--- config.mk ---
export PLATFORM = asap7
export DESIGN_NAME = aux_keypad_scanner
export DESIGN_NICKNAME = d
export VERILOG_FILES = /design/src/rtl/aux_keypad_scanner.sv
export SDC_FILE = /design/constraint.sdc
export NUM_CORES = 1
export LEC_CHECK = 0
export BUFFER_PORTS_ARGS = -buffer_cell BUFx2_ASAP7_75t_R
export CAP_MARGIN = 25
export CORE_MARGIN = 2.5
export CORE_UTILIZATION = 60
export CORNER = TC
export CTS_CLUSTER_DIAMETER = 50
export DETAILED_ROUTE_END_ITERATION = 6
export PLACE_DENSITY = 0.85
export SYNTH_ARGS = -nofsm -noshare
export SYNTH_HDL_FRONTEND = slang
export SYNTH_SLANG_ARGS = --single-unit
--- constraint.sdc ---
# times in ps, capacitances in fF
create_clock -name clk -period 680 [get_ports clk]
set_input_delay 102 -clock clk [delete_from_list [all_inputs] [get_ports clk]]
set_output_delay 102 -clock clk [all_outputs]
set_load 1 [all_outputs]
--- src/rtl/aux_keypad_scanner.sv ---
// rtl/aux_keypad_scanner.sv - scanned 4x4 keypad reader with debounce and single-entry event buffer

module aux_keypad_scanner #(
  parameter int ScanCntMax  = 25000,
  parameter int DebounceCnt = 4
) (
  input  logic       clk,
  input  logic       rst,
  output logic [3:0] col_n,
  input  logic [3:0] row_n,
  input  logic       key_ready,
  output logic       key_valid,
  output logic [3:0] key_code,
  output logic       key_held,
  output logic       overflow
);

  localparam int DW = $clog2(ScanCntMax);
  localparam int MW = (DebounceCnt > 1) ? $clog2(DebounceCnt) : 1;
  localparam logic [DW-1:0] DwellLast = DW'(ScanCntMax - 1);
  localparam logic [MW-1:0] MatchLast = MW'(DebounceCnt - 1);

  typedef enum logic {
    ST_SCAN,
    ST_EVAL
  } state_e;

  // Row synchronizer; idles high so a reset looks like "no key pressed".
  logic [3:0] row_meta_q, row_sync_q;

  state_e          state_q, state_d;
  logic [1:0]      col_q, col_d;
  logic [DW-1:0]   dwell_q, dwell_d;
  logic [15:0]     snap_q, snap_d;
  logic [15:0]     prev_q, prev_d;
  logic [15:0]     stable_q, stable_d;
  logic [MW-1:0]   match_q, match_d;
  logic            valid_q, valid_d;
  logic [3:0]      code_q, code_d;
  logic            ovf_q, ovf_d;

  logic [4:0]      ones;
  logic [3:0]      idx;
  logic            single_key;
  logic            event_fire;

  // Two-flop synchronizer for the asynchronous row inputs.
  always_ff @(posedge clk) begin
    if (rst) begin
      row_meta_q <= 4'hF;
      row_sync_q <= 4'hF;
    end else begin
      row_meta_q <= row_n;
      row_sync_q <= row_meta_q;
    end
  end

  // Count pressed keys in the snapshot and locate the highest one; only
  // meaningful as an index when exactly one bit is set.
  always_comb begin
    ones = '0;
    idx  = '0;
    for (int i = 0; i < 16; i++) begin
      if (snap_q[i]) begin
        ones = ones + 5'd1;
        idx  = 4'(i);
      end
    end
  end

  assign single_key = (ones == 5'd1);

  // Scan sequencing, snapshot capture, debounce and event detection.
  always_comb begin
    state_d    = state_q;
    col_d      = col_q;
    dwell_d    = dwell_q;
    snap_d     = snap_q;
    prev_d     = prev_q;
    match_d    = match_q;
    stable_d   = stable_q;
    event_fire = 1'b0;
    col_n      = 4'hF;
    case (state_q)
      ST_SCAN: begin
        col_n = ~(4'b0001 << col_q);
        if (dwell_q == DwellLast) begin
          // Sample late in the dwell so the column has settled and the
          // synchronizer holds rows taken while this column was driven.
          snap_d[{col_q, 2'b00} +: 4] = ~row_sync_q;
          dwell_d = '0;
          if (col_q == 2'd3) begin
            state_d = ST_EVAL;
            col_d   = 2'd0;
          end else begin
            col_d = col_q + 2'd1;
          end
        end else begin
          dwell_d = dwell_q + DW'(1);
        end
      end
      ST_EVAL: begin
        state_d = ST_SCAN;
        if (snap_q == prev_q) begin
          if (match_q != MatchLast) begin
            match_d = match_q + MW'(1);
          end
        end else begin
          prev_d  = snap_q;
          match_d = '0;
        end
        if (match_d == MatchLast) begin
          stable_d = snap_q;
          // Only a lone key that was not already accepted produces an event.
          if (single_key && (|(snap_q & ~stable_q))) begin
            event_fire = 1'b1;
          end
        end
      end
      default: state_d = ST_SCAN;
    endcase
  end

  // One-entry output buffer; a new event may replace a consumed one on the
  // same edge, otherwise it is dropped and flagged.
  always_comb begin
    valid_d = valid_q;
    code_d  = code_q;
    ovf_d   = ovf_q;
    if (event_fire) begin
      if (valid_q && !key_ready) begin
        ovf_d = 1'b1;
      end else begin
        valid_d = 1'b1;
        code_d  = idx;
      end
    end else if (valid_q && key_ready) begin
      valid_d = 1'b0;
    end
  end

  // State register for scanner, debouncer and output buffer.
  always_ff @(posedge clk) begin
    if (rst) begin
      state_q  <= ST_SCAN;
      col_q    <= 2'd0;
      dwell_q  <= '0;
      snap_q   <= '0;
      prev_q   <= '0;
      stable_q <= '0;
      match_q  <= '0;
      valid_q  <= 1'b0;
      code_q   <= 4'd0;
      ovf_q    <= 1'b0;
    end else begin
      state_q  <= state_d;
      col_q    <= col_d;
      dwell_q  <= dwell_d;
      snap_q   <= snap_d;
      prev_q   <= prev_d;
      stable_q <= stable_d;
      match_q  <= match_d;
      valid_q  <= valid_d;
      code_q   <= code_d;
      ovf_q    <= ovf_d;
    end
  end

  assign key_valid = valid_q;
  assign key_code  = code_q;
  assign key_held  = |stable_q;
  assign overflow  = ovf_q;

endmodule

After elaboration in Yosys (flattened, before gate mapping)
Index checks and enable logic that the tools add are counted.

operators by class
  bitwise logic cells = 7
  shifts and indexed selects = 3
  eq/ne operators = 7
  reduce and logical (&&, ||, !) cells = 13
  muxes and demuxes = 47
  $add $sub $neg = 19

operators by type and width
  cell                    number
  $add 5x1->5 const B     15
  $mux 5                  15
  $mux 4                  15
  $reduce_or 16->1        2
  $and 16x16->16          1
  $bwmux 16               1
  $eq 16x16->1            1
  $not 16->16             1
  $shift 4x6->16 const A  1
  $shiftx 4x6->16         1
  $add 15x1->15 const B   1
  $eq 15x15->1 const B    1
  $mux 15                 1
  $reduce_and 2->1        6
  $mux 1                  10
  $mux 2                  4
  $not 4->4               2
  $neg 4->6               1
  $eq 5x1->1 const B      1
  $add 2x1->2 const B     2
  $eq 2x2->1 const B      2
  $ne 2x2->1 const B      2
  $shl 1x2->4 const A     1
  $logic_and 1x1->1       3
  other kinds (4)         6

storage, ports and cells
  output and inout port bits = 11
  bits of input ports = 7
  word-level logic and storage cells = 108
  register bits after elaboration = 82

Depth between registers and ports, before layout
Gate-level depths: netlist (run 1).

  depth after elaboration = 38
  mapped depth = 17
  gate-level depth less buffers = 16

Worst setup path before layout (run 1)
No wires, ideal clock.

  path type = reg-to-reg
  start = reg snap_q[1]
  end = reg code_q[0], in the netlist key_code[0]
  required time = 659.8 ps
  setup slack = 26.4 ps
  stages on the path, launching flop included = 18
  library setup time = 20.2 ps
  path buffers = 1
  period minus slack after synthesis = 653.6 ps
  arrival time = 633.4 ps
  cell sequence = DFFHQNx1 > BUFx6f > XNOR2x1 > XNOR2x1 > XNOR2x2 > XOR2x2 > XNOR2x1 > XNOR2x2 > FAx1 > XOR2x2 > OA21x2 > OA21x2 > OR4x1 > AO211x2 > AO221x1 > AOI211x1 > AO21x1 > OA211x2

between the ends
  longest elaborated chain between the ends = 35
  elaborated cells between the ends (all ways) = 56
  classes of those cells = add/sub (14); eq/ne (3); mux (35); bitwise (1); reduce/logical (3)

RTL lines
  item                        RTL line  text
  start, declared             34        logic [15:0] snap_q, snap_d;
  start signal, assigned      159       snap_q <= snap_d;
  $mux 5                      64        if (snap_q[i]) begin
  $add 5x1->5                 65        ones = ones + 5'd1;
  $mux 5                      64
  $add 5x1->5                 65
  $mux 5                      64
  $add 5x1->5                 65
  $mux 5                      64
  $add 5x1->5                 65
  [19 not listed]             n/a
  $add 5x1->5                 65
  $mux 5                      64
  $eq 5x1->1                  71        assign single_key = (ones == 5'd1);
  $logic_and 1x1->1           115       if (single_key && (|(snap_q & ~stable_q))) begin
  $mux 1                      115
  $mux 1                      112       if (match_d == MatchLast) begin
  $mux 1                      84        case (state_q)
  $reduce_and 2->1 (no line)  n/a
  end signal, assigned        164       code_q <= code_d;
  end, declared               39        logic [3:0] code_q, code_d;

Parallel ways exist; a longest one is shown, timed or not. The select of a mux whose other input is x is not followed.
A chain may end at the register's enable or synchronous reset.

Worst setup path after layout (run 1)
  start = reg snap_q[1]
  end = reg code_q[2], in the netlist key_code[2]

between the ends
  longest elaborated chain between the ends = 35
  elaborated cells between the ends (all ways) = 41
  classes of those cells = add/sub (14); eq/ne (3); mux (20); bitwise (1); reduce/logical (3)

RTL lines
  item                          RTL line
  $mux 5                        64
  $add 5x1->5                   65
  $mux 5                        64
  $add 5x1->5                   65
  $mux 5                        64
  $add 5x1->5                   65
  $mux 5                        64
  $add 5x1->5                   65
  [19 not listed]               n/a
  $add 5x1->5                   65
  $mux 5                        64
  $eq 5x1->1                    71
  $logic_and 1x1->1             115
  $mux 1                        115
  $mux 1 *                      112
  $mux 1 *                      84
  $reduce_and 2->1 (no line) *  n/a

Every way passes the cells marked *; elsewhere a longest branch is shown, timed or not. The select of a mux whose other input is x is not followed.

==> results of run 1 <==
[power by group]
group	switching [mW]	internal [mW]	total [mW]	leakage [nW]
clock	0.0522	0.0283	0.0805	1.68
combinational	0.00276	0.00160	0.00441	52.4
sequential	0.000959	0.142	0.143	18.0
total	0.0559	0.172	0.228	72.1
[synth_stat cells (8+ instances only)]
library cell and n:
AND2x2_ASAP7_75t_R 11, AND3x1_ASAP7_75t_R 22, AND4x1_ASAP7_75t_R 9, AO21x1_ASAP7_75t_R 21
AO22x1_ASAP7_75t_R 8, BUFx2_ASAP7_75t_R 35, DFFHQNx1_ASAP7_75t_R 82, INVx1_ASAP7_75t_R 39
NAND2x1_ASAP7_75t_R 69, OA211x2_ASAP7_75t_R 52, OA21x2_ASAP7_75t_R 11, OR2x2_ASAP7_75t_R 15
OR3x1_ASAP7_75t_R 18, OR4x1_ASAP7_75t_R 11, XNOR2x2_ASAP7_75t_R 29
[layer usage]
layer  vias to the layer above  global-route usage (%)  share of wire [%]
M4                          15                   2.718                 11
M5                           0                   1.136                1.2
M7                           -                       0                  0
M6                           0                       0                  0
M3                         247                   11.38                 49
M2                        2421                   13.30                 39
M1                        1694                       -                  -
[cells by family after synthesis]
logic type	Yosys count	share of synthesized area [%]
AO/OA/AOI/OAI	111	19.62
XOR/XNOR	42	10.40
adder cells (fa/ha/maj)	6	1.422
buffers and inverters	78	7.200
flip-flops	82	36.44
AND/OR/NAND/NOR	175	24.91
[per-stage QoR]
step,hold slack (ps),setup WS [ps],util (%)
5_1_grt,42.70,12.75,66.16
3_3_place_gp,46.04,34.00,64.64
4_1_cts,44.65,17.10,66.08
6_report,44.51,29.58,66.16
2_1_floorplan,45.68,26.44,-
3_5_place_dp,46.42,22.48,64.64
[flip-flops by register name, indices dropped and copies added, names as in the netlist]
name,count
stable_q,16
match_q,2
row_sync_q,4
snap_q,16
prev_q,16
key_code,4
overflow,1
state_q,1
key_valid,1
row_meta_q,4
dwell_q,15
col_q,2
[cell type report]
cell class | instances | share of cell area [%]
clock inverter | 4 | 0.5745
clock buffer | 12 | 1.596
timing repair buffer | 29 | 3.340
multi-input combinational | 334 | 53.96
sequential | 82 | 34.89
tap | 74 | 3.149
inverter | 39 | 2.489
[what timing repair did]
action	in CTS	in global routing
resized for setup	0	0
endpoints found under the hold margin	0	0
setup endpoints to repair	0	4
setup buffers	0	1
[worst max-delay path by stage]
stage                          from     endpoint  slack (ps)  cells after the start
after floorplan           snap_q[1]  key_code[0]          26                     17
after global placement    snap_q[1]  key_code[2]          34                     16
after detailed placement  snap_q[1]  key_code[0]          22                     16
after CTS                 snap_q[1]  key_code[2]          17                     16
after global routing      snap_q[0]  key_code[2]          13                     16
final                     snap_q[1]  key_code[2]          30                     17
==> out/qor.csv, run 1 <==
metric,value,unit
detailed-route vias per instance,7.625,
Post-Syn Nets,503,
worst r2r path cells,17,
post-synth top area share,36.44,%
standard cell core area,103.6,um^2
post-layout power,0.2280,mW
Power Dens Cells,3327,mW/mm^2
quantity of hold-fixing buffers added after cts,0,
Critical Path Sink Type,flip-flop,
wire length after detailed routing,1168,um
largest cells by area after synthesis,"DFFHQNx1_ASAP7_75t_R 36%, OA211x2_ASAP7_75t_R 9.2%, NAND2x1_ASAP7_75t_R 9.2%",
maximum fanout count along the critical path,7,
Port Buffers,17,
clock network latency to the later pin of the worst-skew pair,68,ps
max-cap violation count,0,
placement row count,37,
instance area after placement,66.95,um^2
gate family responsible for the most delay along the worst path,XOR/XNOR gates,
Max Fclk,1.537,GHz
unrepaired setup endpoints after global routing,no,
sink count of the clock tree,82,
Max H-tree Level,3,
"Area growth, synth to finish",4.444,%
"Top cell by count, worst path",XNOR2x1_ASAP7_75t_R,
data arrival time of the worst path,717,ps
final weighted congestion in routability-driven placement,0.5821,
dominant register cell in the synthesized netlist,DFFHQNx1_ASAP7_75t_R,
r2r endpoint,key_code[2],
library cell contributing the largest single delay on the critical path,DFFHQNx1_ASAP7_75t_R,
routed wl M4,133,um
critical path buffer and inverter count,1,
setup TNS,0,ps
data required time of the critical path,747,ps
cell type contributing the most total cell area after synthesis,DFFHQNx1_ASAP7_75t_R,
share of the clock period used by the worst path,95.65,%
area occupied by multi-input gates,36.97,um^2
highest cell delay on the worst timing path,67,ps
Worst Hold Endpoint,row_sync_q[0],
initial standard-cell utilization of the core,63.34,%
worst vdd ir,1.208,mV
number of distinct library cell variants in the gate-level netlist after synthesis,37,
number of filler instances in the final layout,510,
startpoint of the lowest-slack hold path,row_meta_q[0],
flip-flop and latch count after synthesis,82,
area enclosed by the die boundary,238.9,um^2
DRC violations left,0,
root cell of the clock tree,BUFx2_ASAP7_75t_R,
register cell area after layout,23.91,um^2
Worst Hold Depth,1,
"Avg Cell Area, Syn",0.1328,um^2
count of routing violations after the opening detailed-route iteration,120,
Final Hold Violating Endpoints,0,
vias,4377,
post-layout min period,650.4,ps
remaining max-slew budget at the tightest pin,47.92,%
Routed WL per cell,2.035,um
number of setup violations in the final report,0,
class of the most critical hold timing path,flip-flop to flip-flop,
total iterations of the first detailed-routing run,4,
most used cells in the layout excluding fill and tap cells,"82 x DFFHQNx1_ASAP7_75t_R, 69 x NAND2x1_ASAP7_75t_R, 52 x OA211x2_ASAP7_75t_R",
number of clock buffers inserted by TritonCTS,9,
cell area after synthesis,65.61,um^2
placed wire-length estimate after detailed placement,838.3,um
remaining global-route overflow,0,
nature of the critical path startpoint,flip-flop,
Bufs on Longest Clock Path,2,
pin count of the biggest net entering global routing,62,
routed length on M3,568,um
layout net count,504,
antenna diode count,0,
count of placed standard cells including taps,557,
non-filler instance count after layout,574,
reg-to-reg startpoint,snap_q[1],
CTS tree,built,
Die Height,15.46,um
slew at the pin with the worst max-slew slack,166.7,ps
most frequent standard cell in the layout excluding fill and tap cells,DFFHQNx1_ASAP7_75t_R,
kind of critical path,flip-flop to flip-flop,
outcome,finished clean,
async set or reset register ratio after synthesis,0,%
clock transition at the registers of the reported paths,41,ps
r2r setup slk,30,ps
vias in the first global route,3991,
Synth warnings,1,
global-route total usage across every layer,5.872,%
M2 layer wirelength in the final routing,452,um
final worst clock skew,6.831,ps
die outline width,15.46,um
share of the yosys chip area belonging to registers,36.44,%
final instance area,68.53,um^2
Leak Pwr,72.08,nW
number of top-level design ports,18,
gate count after technology mapping,494,
cell-by-cell listing of the critical path,"XNOR2x1, XNOR2x1, XNOR2x2, XOR2x2, XNOR2x1, XNOR2x2, FAx1, BUFx3, XOR2x2, OA21x2, OA21x2, OR4x1, AO211x2, AO221x1, AOI211x1, NAND2x1, OA211x2",
ratio of cells with drive above 1 in the final layout,35.80,%
global-route wire length before repair,1898,um
final max-slew violation count,0,
antenna violation net count after detailed routing,0,
Note: power is estimated with default switching activity, not from simulation.
==> run 2: changes to the inputs <==
Settings changed: BUFFER_PORTS_ARGS -buffer_cell BUFx2_ASAP7_75t_R to -buffer_cell BUFx4_ASAP7_75t_R.
==> run 2 against run 1 <==
Effect of this change:
- cell count shrank 0.17%
- first-iteration DRC count increased by 45%
- global-route usage fell by 0.056 points
- die area did not move
- critical path depth shrank 1
==> out/qor.csv, run 2 (same netlist as run 1, synthesis figures left out) <==
metric,value,unit,change
worst vdd ir,1.584,mV,+31%
Bufs on Longest Clock Path,2,,unchanged
maximum fanout count along the critical path,7,,unchanged
class of the most critical hold timing path,flip-flop to flip-flop,,
Leak Pwr,74.68,nW,+3.6%
Routed WL per cell,2.051,um,+0.77%
cell-by-cell listing of the critical path,"XNOR2x1, XNOR2x2, XOR2x2, XNOR2x1, XNOR2x2, FAx1, BUFx3, XOR2x2, OA21x2, OA21x2, OR4x1, AO211x2, AO221x1, AOI211x1, NAND2x1, OA211x2",,
placed wire-length estimate after detailed placement,823.1,um,-1.8%
outcome,finished clean,,
final max-slew violation count,0,,unchanged
share of the clock period used by the worst path,95.62,%,about the same
placement row count,37,,unchanged
kind of critical path,flip-flop to flip-flop,,
layout net count,504,,unchanged
library cell contributing the largest single delay on the critical path,DFFHQNx1_ASAP7_75t_R,,
"Area growth, synth to finish",6.178,%,
wire length after detailed routing,1175,um,+0.60%
remaining max-slew budget at the tightest pin,54.10,%,+6.2 points
Final Hold Violating Endpoints,0,,unchanged
total iterations of the first detailed-routing run,4,,unchanged
most used cells in the layout excluding fill and tap cells,"82 x DFFHQNx1_ASAP7_75t_R, 69 x NAND2x1_ASAP7_75t_R, 52 x OA211x2_ASAP7_75t_R",,
clock network latency to the later pin of the worst-skew pair,68,ps,about the same
setup TNS,0,ps,unchanged
highest cell delay on the worst timing path,86,ps,+18 ps
count of placed standard cells including taps,557,,unchanged
nature of the critical path startpoint,flip-flop,,
DRC violations left,0,,unchanged
count of routing violations after the opening detailed-route iteration,174,,+45%
Critical Path Sink Type,flip-flop,,
detailed-route vias per instance,7.750,,+1.6%
clock transition at the registers of the reported paths,41,ps,about the same
slew at the pin with the worst max-slew slack,146.9,ps,-19.78 ps
# resized after CTS,0,,unchanged
vias,4441,,+1.5%
global-route total usage across every layer,5.816,%,-0.056 points
area enclosed by the die boundary,238.9,um^2,unchanged
largest registers,"prev_q (16), snap_q (16), stable_q (16)",,
Max Fclk,1.538,GHz,about the same
ratio of cells with drive above 1 in the final layout,35.67,%,-0.13 points
quantity of hold-fixing buffers added after cts,0,,unchanged
post-layout min period,650.2,ps,-0.1938 ps
global-route wire length before repair,1887,um,-0.58%
initial standard-cell utilization of the core,63.34,%,unchanged
pin count of the biggest net entering global routing,65,,+4.8%
most frequent standard cell in the layout excluding fill and tap cells,DFFHQNx1_ASAP7_75t_R,,
final weighted congestion in routability-driven placement,0.5796,,-0.43%
antenna violation net count after detailed routing,0,,unchanged
Final WS setup,29.77,ps,+0.1938 ps
standard cell core area,103.6,um^2,unchanged
Port Buffers,17,,unchanged
vias in the first global route,3896,,-2.4%
critical path buffer and inverter count,1,,unchanged
number of top-level design ports,18,,unchanged
Power Dens Cells,3657,mW/mm^2,+9.9%
number of filler instances in the final layout,488,,-4.3%
hold slack,44.86,ps,+0.3557 ps
Setup Slack @ Placement,19.59,ps,-2.897 ps
max-cap violation count,0,,unchanged
Max H-tree Level,3,,unchanged
data required time of the critical path,746,ps,about the same
remaining global-route overflow,0,,unchanged
data arrival time of the worst path,716,ps,about the same
number of clock buffers inserted by TritonCTS,9,,unchanged
CTS tree,built,,
gate family responsible for the most delay along the worst path,XOR/XNOR gates,,
number of setup violations in the final report,0,,unchanged
unrepaired setup endpoints after global routing,no,,
final worst clock skew,7.999,ps,+1.168 ps
die outline width,15.46,um,unchanged
antenna diode count,0,,unchanged
Post-CTS Repair Setup Buffers,0,,unchanged
root cell of the clock tree,BUFx2_ASAP7_75t_R,,
Die Height,15.46,um,unchanged
sink count of the clock tree,82,,unchanged
non-filler instance count after layout,573,,-0.17%
[run 2: cell types whose count changed in the layout (fill, tap and decap cells not counted)]
cell / before / now
BUFx4f_ASAP7_75t_R: 2 / 1
BUFx4_ASAP7_75t_R: 0 / 17
BUFx2_ASAP7_75t_R: 26 / 9
INVx6_ASAP7_75t_R: 1 / 0
INVx5_ASAP7_75t_R: 2 / 0
BUFx10_ASAP7_75t_R: 1 / 2
BUFx24_ASAP7_75t_R: 0 / 2
[run 2: cell type report]
class / instances / area [um^2] / share of cell area [%]
clock buffer: 14 / 2.056 / 2.951
clock inverter: 1 / 0.07290 / 0.1046
inverter: 39 / 1.706 / 2.449
multi-input combinational: 334 / 36.97 / 53.08
sequential: 82 / 23.91 / 34.32
tap: 74 / 2.158 / 3.098
timing repair buffer: 29 / 2.785 / 3.997
[run 2: worst paths after layout]
check | start | endpoint | slack, ps | cells past startpoint
worst min-delay path | row_meta_q[2] | row_sync_q[2] | 45 | 1
worst max register to register | snap_q[0] | key_code[0] | 30 | 16
worst min register to register | row_meta_q[2] | row_sync_q[2] | 45 | 1
worst max-delay path | snap_q[0] | key_code[0] | 30 | 16
[run 2: metrics by stage]
stage,total power [mW],instance area [um^2],util (%)
6_report,0.2547,69.66,67.26
3_5_place_dp,0.1544,67.45,65.12
2_1_floorplan,0.1532,65.61,-
3_3_place_gp,0.1543,67.45,65.12
4_1_cts,0.2546,69.58,67.17
5_1_grt,0.2598,69.66,67.26
[run 2: layer usage]
layer / global-route usage (%) / wire, um
M2: 13.75 / 452
M3: 11.00 / 565
M4: 2.071 / 140
M5: 1.448 / 17
M6: 0 / 0
M7: 0 / 0
[run 2: report_power, final]
group          total (mW)  switching, mW  internal [mW]
logic             0.00482        0.00281        0.00195
registers           0.143       0.000944          0.142
clock network       0.107         0.0490         0.0578
==> run 3: changes to the inputs <==
Settings changed: REMOVE_ABC_BUFFERS set to 1.
==> run 3 against run 2 <==
Effect of this change:
- clock power about the same
- register-to-register slack improved by 9 ps
- critical endpoint unchanged
- flip-flop and latch count did not move
- total power up 1.0%
- cell count increased by 0.17%
- global-route usage fell by 0.15 points
- worst hold slack lost 7.1 ps
- wire length fell by 2.7%
- via count fell by 3.1%
- non-clock buffer count is the same
==> out/qor.csv, run 3 (same netlist as run 1, synthesis figures left out) <==
metric,value,unit,change
outcome,finished clean,,
count of routing violations after the opening detailed-route iteration,173,,-0.57%
vias in the first global route,3952,,+1.4%
largest registers,"prev_q (16), snap_q (16), stable_q (16)",,
Switch Pwr,0.05866,mW,+11%
initial standard-cell utilization of the core,63.34,%,unchanged
number of filler instances in the final layout,504,,+3.3%
most used cells in the layout excluding fill and tap cells,"82 x DFFHQNx1_ASAP7_75t_R, 69 x NAND2x1_ASAP7_75t_R, 52 x OA211x2_ASAP7_75t_R",,
"Area growth, synth to finish",6.933,%,
cell-by-cell listing of the critical path,"XNOR2x1, XNOR2x1, XNOR2x2, XOR2x2, XNOR2x1, XNOR2x2, FAx1, BUFx3, XOR2x2, OA21x2, OA21x2, OR4x1, AO211x2, AO221x1, AOI211x1, NAND2x1, OA211x2",,
vias,4302,,-3.1%
Leak Pwr,74.75,nW,about the same
quantity of hold-fixing buffers added after cts,0,,unchanged
worst r2r path cells,17,,+1
remaining global-route overflow,0,,unchanged
share of the clock period used by the worst path,94.30,%,-1.3 points
Max H-tree Level,3,,unchanged
maximum fanout count along the critical path,7,,unchanged
Worst Hold Depth,1,,unchanged
routed wl M4,106,um,-24%
count of placed standard cells including taps,557,,unchanged
detailed-route vias per instance,7.495,,-3.3%
total iterations of the first detailed-routing run,4,,unchanged
startpoint of the lowest-slack hold path,row_meta_q[1],,
root cell of the clock tree,BUFx2_ASAP7_75t_R,,
Post-CTS Repair Setup Buffers,0,,unchanged
post-layout min period,641.2,ps,-9.014 ps
number of setup violations in the final report,0,,unchanged
Die Height,15.46,um,unchanged
data required time of the critical path,749,ps,+3 ps
antenna violation net count after detailed routing,0,,unchanged
non-filler instance count after layout,574,,+0.17%
area enclosed by the die boundary,238.9,um^2,unchanged
most frequent standard cell in the layout excluding fill and tap cells,DFFHQNx1_ASAP7_75t_R,,
Final Hold Violating Endpoints,0,,unchanged
pin count of the biggest net entering global routing,54,,-17%
Highest Signal Layer,M5,,
placed wire-length estimate after detailed placement,833.1,um,+1.2%
nature of the critical path startpoint,flip-flop,,
die outline width,15.46,um,unchanged
r2r setup slk,39,ps,+9 ps
M2 layer wirelength in the final routing,420,um,-7.1%
number of top-level design ports,18,,unchanged
slew at the pin with the worst max-slew slack,138.4,ps,-8.526 ps
clock network latency to the later pin of the worst-skew pair,70,ps,+2 ps
final core area utilization,67.74,%,+0.48 points
P_int,0.1987,mW,-1.6%
sink count of the clock tree,82,,unchanged
placement row count,37,,unchanged
final weighted congestion in routability-driven placement,0.5694,,-1.8%
reg-to-reg startpoint,snap_q[1],,
hold slack,37.80,ps,-7.061 ps
CTS tree,built,,
class of the most critical hold timing path,flip-flop to flip-flop,,
standard cell core area,103.6,um^2,unchanged
Critical Path Sink Type,flip-flop,,
layout net count,504,,unchanged
routed length on M3,592,um,+4.8%
sequential cell fraction of total power,55.6,%,-0.6 points
highest cell delay on the worst timing path,67,ps,-18 ps
Worst Hold Endpoint,row_sync_q[1],,
worst vdd ir,2.231,mV,+41%
Power Dens Cells,3669,mW/mm^2,+0.33%
global-route total usage across every layer,5.663,%,-0.15 points
antenna diode count,0,,unchanged
number of clock buffers inserted by TritonCTS,9,,unchanged
kind of critical path,flip-flop to flip-flop,,
final max-slew violation count,0,,unchanged
final worst clock skew,8.510,ps,+0.5105 ps
global-route wire length before repair,1838,um,-2.6%
DRC violations left,0,,unchanged
Clock power frac,42.6,%,+0.7 points
clock transition at the registers of the reported paths,46,ps,+5 ps
# resized after CTS,0,,unchanged
library cell contributing the largest single delay on the critical path,DFFHQNx1_ASAP7_75t_R,,
Port Buffers,17,,unchanged
wire length after detailed routing,1143,um,-2.7%
ratio of cells with drive above 1 in the final layout,35.80,%,+0.13 points
unrepaired setup endpoints after global routing,no,,
max-cap violation count,0,,unchanged
r2r endpoint,key_code[0],,
Bufs on Longest Clock Path,2,,unchanged
Max Fclk,1.560,GHz,+1.4%
remaining max-slew budget at the tightest pin,56.76,%,+2.7 points
share of total power in combinational logic,1.8,%,about the same
data arrival time of the worst path,710,ps,-6 ps
"Top cell by count, worst path",XNOR2x1_ASAP7_75t_R,,
Routed WL per cell,1.991,um,-2.9%
Net Sw Frac,22.79,%,+2.1 points
-- run 3: cell types whose count changed in the layout (fill, tap and decap cells not counted) --
cell | before | now
BUFx10_ASAP7_75t_R | 2 | 1
CKINVDCx5p33_ASAP7_75t_R | 0 | 1
CKINVDCx6p67_ASAP7_75t_R | 0 | 1
INVx3_ASAP7_75t_R | 1 | 0
INVx5_ASAP7_75t_R | 0 | 1
-- run 3: through the flow --
step	setup TNS [ps]	setup slack, ps	power, mW	instance area (um^2)
finish	0	38.78	0.2574	70.16
global route	0	20.24	0.2621	70.16
CTS	0	21.42	0.2580	70.07
detailed placement	0	27.85	0.1544	67.45
global placement	0	36.76	0.1543	67.45
floorplan	-89.57	-21.33	0.1523	62.59
-- run 3: routing by layer --
layer  global-route usage (%)  vias to the layer above
M7                          0                        -
M6                          0                        0
M5                      1.415                        0
M4                      1.796                       25
M3                      11.76                      212
M2                      12.35                     2368
M1                          -                     1697
-- run 3: worst max path at each step --
stage | startpoint | end | cells past startpoint | slack [ps]
3_5_place_dp | snap_q[0] | key_code[0] | 15 | 28
4_1_cts | snap_q[1] | key_code[0] | 16 | 21
2_1_floorplan | snap_q[1] | key_code[0] | 16 | -21
3_3_place_gp | snap_q[0] | key_code[2] | 15 | 37
5_1_grt | snap_q[1] | key_code[0] | 17 | 20
6_report | snap_q[1] | key_code[0] | 17 | 39
-- run 3: power groups by stage --
stage	registers, mW	logic, mW	clock network (mW)
floorplan	0.149	0.00282	0
global placement	0.150	0.00469	0
detailed placement	0.150	0.00474	0
CTS	0.143	0.00474	0.110
global route	0.143	0.00496	0.114
finish	0.143	0.00472	0.110
-- run 3: final cells by class --
| type | count | area, um^2 | area share (%) |
|---|---|---|---|
| clock buffers | 13 | 1.852 | 2.639 |
| clock inverters | 3 | 0.7727 | 1.101 |
| inverters | 39 | 1.706 | 2.431 |
| multi-input cells | 334 | 36.97 | 52.70 |
| flip-flops and latches | 82 | 23.91 | 34.08 |
| well taps | 74 | 2.158 | 3.076 |
| repair buffers | 29 | 2.785 | 3.969 |
-- run 3: critical path: cells and delay by family (launching register included) --
| kind | cells | cell delay, ps |
|---|---|---|
| compound gates | 6 | 180 |
| xor+xnor | 7 | 231 |
| fa+ha+maj | 1 | 59 |
| buf+inv | 1 | 30 |
| flops | 1 | 67 |
| simple gates | 2 | 70 |
